[config.mk]
export PLATFORM = asap7
export DESIGN_NAME = xram_slot_arbiter_flat
export DESIGN_NICKNAME = d
export VERILOG_FILES = /design/src/rtl/xram_slot_arbiter_pkg.sv /design/src/rtl/xram_slot_arbiter_if.sv /design/src/rtl/xram_slot_arbiter_rr_arb2.sv /design/src/rtl/xram_slot_arbiter.sv /design/src/flat_wrapper.sv
export SDC_FILE = /design/constraint.sdc
export NUM_CORES = 1
export LEC_CHECK = 0
export ABC_CLOCK_PERIOD_IN_PS = 210
export BUFFER_PORTS_ARGS = -buffer_cell BUFx2_ASAP7_75t_R
export CELL_PAD_IN_SITES_DETAIL_PLACEMENT = 0
export CELL_PAD_IN_SITES_GLOBAL_PLACEMENT = 1
export CORE_ASPECT_RATIO = 0.7
export CORE_MARGIN = 1.2
export CORE_UTILIZATION = 30
export CORNER = TC
export DETAILED_ROUTE_END_ITERATION = 16
export PLACE_DENSITY = 0.81
export RECOVER_POWER = 50
export SLEW_MARGIN = 20
export SYNTH_ARGS = -nofsm -noshare
export SYNTH_HDL_FRONTEND = slang
export SYNTH_SLANG_ARGS = --single-unit
[constraint.sdc]
# times in ps, capacitances in fF
create_clock -name CLKx4 -period 210 [get_ports CLKx4]
set_input_delay 0 -clock CLKx4 [delete_from_list [all_inputs] [get_ports CLKx4]]
set_output_delay 0 -clock CLKx4 [all_outputs]
set_load 10 [all_outputs]
[src/rtl/xram_slot_arbiter_pkg.sv]
// Shared widths, phase numbering and requester ids for the XRAM aux-slot arbiter.
package xram_pkg;

  localparam int XRAM_AW = 19;
  localparam int XRAM_DW = 8;

  localparam logic [1:0] PH_SLOT0 = 2'd0;
  localparam logic [1:0] PH_SLOT1 = 2'd1;
  localparam logic [1:0] PH_GIGA0 = 2'd2;
  localparam logic [1:0] PH_GIGA1 = 2'd3;

  typedef enum logic [1:0] {
    REQ_NONE  = 2'd0,
    REQ_VIDEO = 2'd1,
    REQ_DMA   = 2'd2,
    REQ_AUDIO = 2'd3
  } req_id_t;

endpackage

[src/rtl/xram_slot_arbiter_if.sv]
// Requester / SRAM-slot bundle between the three requesters, the pin logic and the arbiter.
interface xram_slot_arbiter_if;

  logic                         SYNC;
  logic                         VREQ;
  logic [xram_pkg::XRAM_AW-1:0] VADDR;
  logic                         DREQ;
  logic                         DWE;
  logic [xram_pkg::XRAM_AW-1:0] DADDR;
  logic [xram_pkg::XRAM_DW-1:0] DWDATA;
  logic                         AREQ;
  logic [xram_pkg::XRAM_AW-1:0] AADDR;
  logic [xram_pkg::XRAM_DW-1:0] RD_IN;

  logic                         SLOT_ACT;
  logic [xram_pkg::XRAM_AW-1:0] SLOT_ADDR;
  logic                         SLOT_WE;
  logic [xram_pkg::XRAM_DW-1:0] SLOT_WDATA;
  logic                         VGNT;
  logic                         DGNT;
  logic                         AGNT;
  logic [xram_pkg::XRAM_DW-1:0] RDATA;
  logic                         VVALID;
  logic                         DVALID;
  logic                         AVALID;

  modport master (
    output SYNC, VREQ, VADDR, DREQ, DWE, DADDR, DWDATA, AREQ, AADDR, RD_IN,
    input  SLOT_ACT, SLOT_ADDR, SLOT_WE, SLOT_WDATA, VGNT, DGNT, AGNT,
           RDATA, VVALID, DVALID, AVALID
  );

  modport slave (
    input  SYNC, VREQ, VADDR, DREQ, DWE, DADDR, DWDATA, AREQ, AADDR, RD_IN,
    output SLOT_ACT, SLOT_ADDR, SLOT_WE, SLOT_WDATA, VGNT, DGNT, AGNT,
           RDATA, VVALID, DVALID, AVALID
  );

endinterface

[src/rtl/xram_slot_arbiter_rr_arb2.sv]
// Two-way round-robin between DMA and audio; last_audio_reg remembers which one won last.
module rr_arb2 (
  input  logic clk,
  input  logic srst,
  input  logic dreq,
  input  logic areq,
  input  logic update,
  output logic dgnt,
  output logic agnt
);

  logic last_audio_reg;

  always_comb begin
    dgnt = dreq && (!areq || last_audio_reg);
    agnt = areq && (!dreq || !last_audio_reg);
  end

  // Reset to "audio won last" so the DMA gets the first contested slot.
  always_ff @(posedge clk) begin
    if (srst) begin
      last_audio_reg <= 1'b1;
    end else if (update && (dgnt || agnt)) begin
      last_audio_reg <= agnt;
    end
  end

endmodule

[src/rtl/xram_slot_arbiter.sv]
// Aux SRAM slot arbiter: video > round-robin(DMA, audio) in phases 0/1 of each Gigatron cycle.
// DMA writes are honoured only when XRAM_DMA_WRITE_EN is defined.
module xram_slot_arbiter
  import xram_pkg::*;
(
  input  logic              CLKx4,
  input  logic              RST,
  xram_slot_arbiter_if.slave bus
);

  logic [1:0]         ph_reg;
  logic [1:0]         ph_next;
  logic               arb_edge;
  req_id_t            owner_reg;
  req_id_t            winner;
  logic               owner_we_reg;
  logic               dma_we;
  logic               rr_dgnt;
  logic               rr_agnt;
  logic [XRAM_AW-1:0] slot_addr_reg;
  logic [XRAM_DW-1:0] slot_wdata_reg;
  logic [XRAM_DW-1:0] slot_wdata_next;
  logic [XRAM_DW-1:0] rdata_reg;
  logic [2:0]         gnt;
  logic [2:0]         valid_reg;

  assign ph_next  = bus.SYNC ? PH_SLOT0 : ph_reg + 2'd1;
  assign arb_edge = !(ph_next == PH_GIGA0 || ph_next == PH_GIGA1);

`ifdef XRAM_DMA_WRITE_EN
  assign dma_we          = bus.DWE;
  assign slot_wdata_next = (winner == REQ_DMA) ? bus.DWDATA : '0;
`else
  logic unused_dma_write;
  assign unused_dma_write = bus.DWE ^ (^bus.DWDATA);
  assign dma_we           = 1'b0;
  assign slot_wdata_next  = '0;
`endif

  rr_arb2 u_rr (
    .clk    (CLKx4),
    .srst   (RST),
    .dreq   (bus.DREQ),
    .areq   (bus.AREQ),
    .update (arb_edge && !bus.VREQ),
    .dgnt   (rr_dgnt),
    .agnt   (rr_agnt)
  );

  always_comb begin
    winner = REQ_NONE;
    if (arb_edge) begin
      if (bus.VREQ) begin
        winner = REQ_VIDEO;
      end else if (rr_dgnt) begin
        winner = REQ_DMA;
      end else if (rr_agnt) begin
        winner = REQ_AUDIO;
      end
    end
  end

  // owner_reg is the slot in flight; its completion is handled on the following edge.
  always_ff @(posedge CLKx4) begin
    if (RST) begin
      ph_reg         <= PH_GIGA0;
      owner_reg      <= REQ_NONE;
      owner_we_reg   <= 1'b0;
      slot_addr_reg  <= '0;
      slot_wdata_reg <= '0;
      rdata_reg      <= '0;
    end else begin
      ph_reg         <= ph_next;
      owner_reg      <= winner;
      owner_we_reg   <= (winner == REQ_DMA) && dma_we;
      slot_wdata_reg <= slot_wdata_next;
      if (owner_reg != REQ_NONE && !owner_we_reg) begin
        rdata_reg <= bus.RD_IN;
      end
      case (winner)
        REQ_VIDEO: slot_addr_reg <= bus.VADDR;
        REQ_DMA:   slot_addr_reg <= bus.DADDR;
        REQ_AUDIO: slot_addr_reg <= bus.AADDR;
        default:   slot_addr_reg <= slot_addr_reg;
      endcase
    end
  end

  // Bit 0 = video, 1 = DMA, 2 = audio, matching the enum values 1..3.
  genvar gi;
  generate
    for (gi = 0; gi < 3; gi++) begin : g_req
      localparam req_id_t ID = req_id_t'(2'(gi + 1));
      assign gnt[gi] = (owner_reg == ID);
      always_ff @(posedge CLKx4) begin
        if (RST) begin
          valid_reg[gi] <= 1'b0;
        end else begin
          valid_reg[gi] <= (owner_reg == ID);
        end
      end
    end
  endgenerate

  assign bus.SLOT_ACT   = (owner_reg != REQ_NONE);
  assign bus.SLOT_WE    = owner_we_reg;
  assign bus.SLOT_ADDR  = slot_addr_reg;
  assign bus.SLOT_WDATA = slot_wdata_reg;
  assign bus.VGNT       = gnt[0];
  assign bus.DGNT       = gnt[1];
  assign bus.AGNT       = gnt[2];
  assign bus.RDATA      = rdata_reg;
  assign bus.VVALID     = valid_reg[0];
  assign bus.DVALID     = valid_reg[1];
  assign bus.AVALID     = valid_reg[2];

endmodule

[src/flat_wrapper.sv]
// flat-port wrapper written by rule: the top's interface ports become plain ports
module xram_slot_arbiter_flat import xram_pkg::*;
  (CLKx4, RST, bus_SYNC, bus_VREQ, bus_VADDR, bus_DREQ, bus_DWE, bus_DADDR, bus_DWDATA, bus_AREQ, bus_AADDR, bus_RD_IN, bus_SLOT_ACT, bus_SLOT_ADDR, bus_SLOT_WE, bus_SLOT_WDATA, bus_VGNT, bus_DGNT, bus_AGNT, bus_RDATA, bus_VVALID, bus_DVALID, bus_AVALID);
  xram_slot_arbiter_if bus_i ();
  input  logic CLKx4;
  input  logic RST;
  input wire logic [$bits(bus_i.SYNC)-1:0] bus_SYNC;
  input wire logic [$bits(bus_i.VREQ)-1:0] bus_VREQ;
  input wire logic [$bits(bus_i.VADDR)-1:0] bus_VADDR;
  input wire logic [$bits(bus_i.DREQ)-1:0] bus_DREQ;
  input wire logic [$bits(bus_i.DWE)-1:0] bus_DWE;
  input wire logic [$bits(bus_i.DADDR)-1:0] bus_DADDR;
  input wire logic [$bits(bus_i.DWDATA)-1:0] bus_DWDATA;
  input wire logic [$bits(bus_i.AREQ)-1:0] bus_AREQ;
  input wire logic [$bits(bus_i.AADDR)-1:0] bus_AADDR;
  input wire logic [$bits(bus_i.RD_IN)-1:0] bus_RD_IN;
  output wire logic [$bits(bus_i.SLOT_ACT)-1:0] bus_SLOT_ACT;
  output wire logic [$bits(bus_i.SLOT_ADDR)-1:0] bus_SLOT_ADDR;
  output wire logic [$bits(bus_i.SLOT_WE)-1:0] bus_SLOT_WE;
  output wire logic [$bits(bus_i.SLOT_WDATA)-1:0] bus_SLOT_WDATA;
  output wire logic [$bits(bus_i.VGNT)-1:0] bus_VGNT;
  output wire logic [$bits(bus_i.DGNT)-1:0] bus_DGNT;
  output wire logic [$bits(bus_i.AGNT)-1:0] bus_AGNT;
  output wire logic [$bits(bus_i.RDATA)-1:0] bus_RDATA;
  output wire logic [$bits(bus_i.VVALID)-1:0] bus_VVALID;
  output wire logic [$bits(bus_i.DVALID)-1:0] bus_DVALID;
  output wire logic [$bits(bus_i.AVALID)-1:0] bus_AVALID;
  assign bus_i.SYNC = bus_SYNC;
  assign bus_i.VREQ = bus_VREQ;
  assign bus_i.VADDR = bus_VADDR;
  assign bus_i.DREQ = bus_DREQ;
  assign bus_i.DWE = bus_DWE;
  assign bus_i.DADDR = bus_DADDR;
  assign bus_i.DWDATA = bus_DWDATA;
  assign bus_i.AREQ = bus_AREQ;
  assign bus_i.AADDR = bus_AADDR;
  assign bus_i.RD_IN = bus_RD_IN;
  assign bus_SLOT_ACT = bus_i.SLOT_ACT;
  assign bus_SLOT_ADDR = bus_i.SLOT_ADDR;
  assign bus_SLOT_WE = bus_i.SLOT_WE;
  assign bus_SLOT_WDATA = bus_i.SLOT_WDATA;
  assign bus_VGNT = bus_i.VGNT;
  assign bus_DGNT = bus_i.DGNT;
  assign bus_AGNT = bus_i.AGNT;
  assign bus_RDATA = bus_i.RDATA;
  assign bus_VVALID = bus_i.VVALID;
  assign bus_DVALID = bus_i.DVALID;
  assign bus_AVALID = bus_i.AVALID;
  xram_slot_arbiter u_core (.CLKx4(CLKx4), .RST(RST), .bus(bus_i));
endmodule
==> metrics.yaml <==
required_ps: 262
drcViolationCount: 0
syn_inst: 238
arrival_ps: 286
cts.sinks: 35
yosys.area.top_type_share_pct: 36.0
io_pins: 123
ant_nets: 0
cts_tree: "built"
die_h_um: 10.5
p_switching_uw: 234
internal-power_uw: 425
die-area_um2: 148
setup_viol: 19
initial_core_util_pct: 31.3
grt-ovfl-total: 0
root_buffer: "BUFx4"
final_cell_area_um2: 42.0
grt_usage_pct: 6.51
worstMarginPinSlew_ps: 72.0
maxSlewViolCount: 0
fill_cells: 469
outcome: "complete, but fails checks"
violations: "negative setup slack"
critPathCapture: "u_core.bus.SLOT_ADDR[5]"
vias: 2687
ir_drop_mv: 3.50
grt_first_pass_wirelength_mm: 1.22
rr_endpoint: "u_core.bus.SLOT_ADDR[5]"
powerDensity_nw_per_um2: 15700
r2r_cells: 6
routed_wl_um: 807
layout_setup_ws_ps: -23.9
finalCriticalPeriod_ps: 234
clock_path_buffers: 2
synth_cell_types: 23
start_kind: "flop"
hold_viol: 0
setup_tns_ps: -402
placedCellCount: 389
grt_max_degree: 31
fin_crit_sh_pct: 111
pwr-share-comb_pct: 39.9
nets: 466
finClkSkew_ps: 3.41
viasPerCell: 6.05
relSlewSlack_pct: 77.5
fp-row-count: 29
r2r_slack_ps: -24
synth_seq_cells: 35
gp_congestion: 0.509
dieWidth_um: 14.0
clk_pin_slew_ps: 23
ys_seq_area_share_pct: 36.0
insertedDiodeCount: 0
whs_ps: 1.63
clkPwrFrac_pct: 24.3
power.leakage_nw: 36.3
cp_max_fo: 18
rsz0062_at_grt: "yes"
seqPwrFrac_pct: 35.8
largest_register_ffs: 19
switching_share_pct: 35.5
insertion_delay_ps: 55
synthesis.area_um2: 28.3
cap_viol_max_count: 0
yosys.area.top_type: "DFFHQNx1"
crit_start: "u_core.ph_reg[0]"
avgRoutedWirePerCell_um: 1.82
path_class: "flop to flop"
area_delta_synth_final_pct: 48.0
setup.worst_path.end_class: "flop"
worstReg2RegStart: "u_core.ph_reg[0]"
core_um2: 90.5
fin_cells: 444
hpwl_um: 603
grt_pass1_vias: 2554
place_area_um2: 36.9
dr.pass1.iters: 4
synth-warning-count: 1
h-tree-depth: 2
avgSynthCellArea_um2: 0.119
drt_iter0_drc: 71
cts-buffers-inserted: 5
hp-class: "primary input to flop"
final_layout_size_suffix_gt1_share_pct: 57.3
io_buffers: 104
synthTopCellsByArea: "DFFHQNx1 (36%), OA211x2 (11%), AO21x1 (8.3%), AND3x1 (6.5%), BUFx2 (6.2%)"
max_freq_mhz: 4280
## synthesized netlist by cell type
cell type	n
TIELOx1	1
AO21x2	1
AND3x2	1
AO221x1	11
OA21x2	1
OA211x2	27
BUFx2	24
DFFHQNx1	35
AND3x1	21
AO21x1	27
AND2x4	1
BUFx12f	1
BUFx6f	2
OAI21x1	1
OR3x1	2
OR2x2	1
AO221x2	8
AND2x2	4
NOR2x1	6
XOR2x1	1
BUFx3	3
NAND2x1	19
INVx1	40
## through the flow
stage          setup slack (ps)  util, %  power (mW)
5_1_grt                   -28.9     46.4       0.680
4_1_cts                   -20.2     45.3       0.656
2_1_floorplan             -23.3        -       0.437
3_5_place_dp              -20.5     40.8       0.485
6_report                  -23.9     46.4       0.659
3_3_place_gp              -17.7     40.8       0.484
## cells by family after synthesis
kind of cell    synth area share (%)
simple gates                    17.2
compound gates                  30.8
flops                           36.0
buf+inv                         15.2
other cells                    0.154
xor+xnor                       0.617
## worst max-delay path, stage by stage, from the launching register on
cell and delay [ps]:
DFFHQNx1 62, XOR2x1 30, AND2x4 22, AO21x2 32
BUFx12f 25, AO221x2 38, AND3x1 17
## area by class of cell
type	instances	area [µm²]	area share, %
clock buffer	6	0.948	2.26
tap	58	1.69	4.03
inverter	40	1.79	4.27
sequential	35	10.2	24.3
multi-input combinational	132	14.0	33.4
tie	9	0.394	0.938
clock inverter	1	0.0729	0.174
timing repair buffer	163	12.8	30.6
## power by group through the flow
stage | registers [mW] | logic, mW | clock network, mW
after CTS | 0.236 | 0.257 | 0.163
after global routing | 0.238 | 0.274 | 0.169
after floorplan | 0.242 | 0.195 | 0
after global placement | 0.244 | 0.240 | 0
final | 0.236 | 0.263 | 0.160
after detailed placement | 0.244 | 0.242 | 0
## routing by layer
metal / wire length [µm] / GRT usage (%) / vias to the layer above / part of all wire, %
M6: 0 / 0 / 0 / 0
M1: - / - / 1091 / -
M5: 44 / 2.49 / 0 / 5.5
M3: 320 / 10.5 / 213 / 40
M2: 331 / 15.5 / 1330 / 41
M7: 0 / 0 / - / 0
M4: 112 / 3.70 / 53 / 14
## worst min path at each step
stage / end / startpoint / slack, ps / cells past startpoint
floorplan: u_core.bus.AVALID / RST / 8 / 2
global placement: u_core.ph_reg[0] / bus_SYNC / 32 / 3
detailed placement: u_core.ph_reg[0] / bus_SYNC / 32 / 3
CTS: u_core.bus.SLOT_ADDR[16] / bus_VADDR[16] / 0.1 / 4
global route: u_core.bus.SLOT_ADDR[12] / bus_DADDR[12] / 0.3 / 4
finish: u_core.bus.SLOT_ADDR[10] / bus_VADDR[10] / 2 / 4
## layout by cell type (no fill, tap or decap)
| cell | n |
|---|---|
| XOR2x1 | 1 |
| INVx1 | 37 |
| AND2x4 | 1 |
| OR2x2 | 1 |
| INVx3 | 1 |
| OR3x1 | 2 |
| OA211x2 | 27 |
| OAI21x1 | 1 |
| AND2x2 | 4 |
| AO21x1 | 27 |
| NOR2x1 | 6 |
| BUFx2 | 145 |
| AO221x2 | 8 |
| BUFx24 | 1 |
| NAND2x1 | 15 |
| BUFx4 | 5 |
| DFFHQNx1 | 35 |
| TIELOx1 | 9 |
| AND3x1 | 21 |
| AO221x1 | 11 |
| AO21x2 | 1 |
| BUFx12f | 1 |
| NAND2x2 | 4 |
| OA21x2 | 1 |
| AND3x2 | 1 |
| INVx2 | 3 |
| BUFx3 | 8 |
| BUFx6f | 9 |
## what timing repair did
action | 4_1_cts | 5_1_grt
resized for setup | 7 | 8
endpoints found under the setup margin | 21 | 23
hold buffers | 38 | 2
endpoints found under the hold margin | 33 | 2
gates cloned | 0 | 3
setup buffers | 0 | 5
Note: power is estimated with default switching activity, not from simulation.
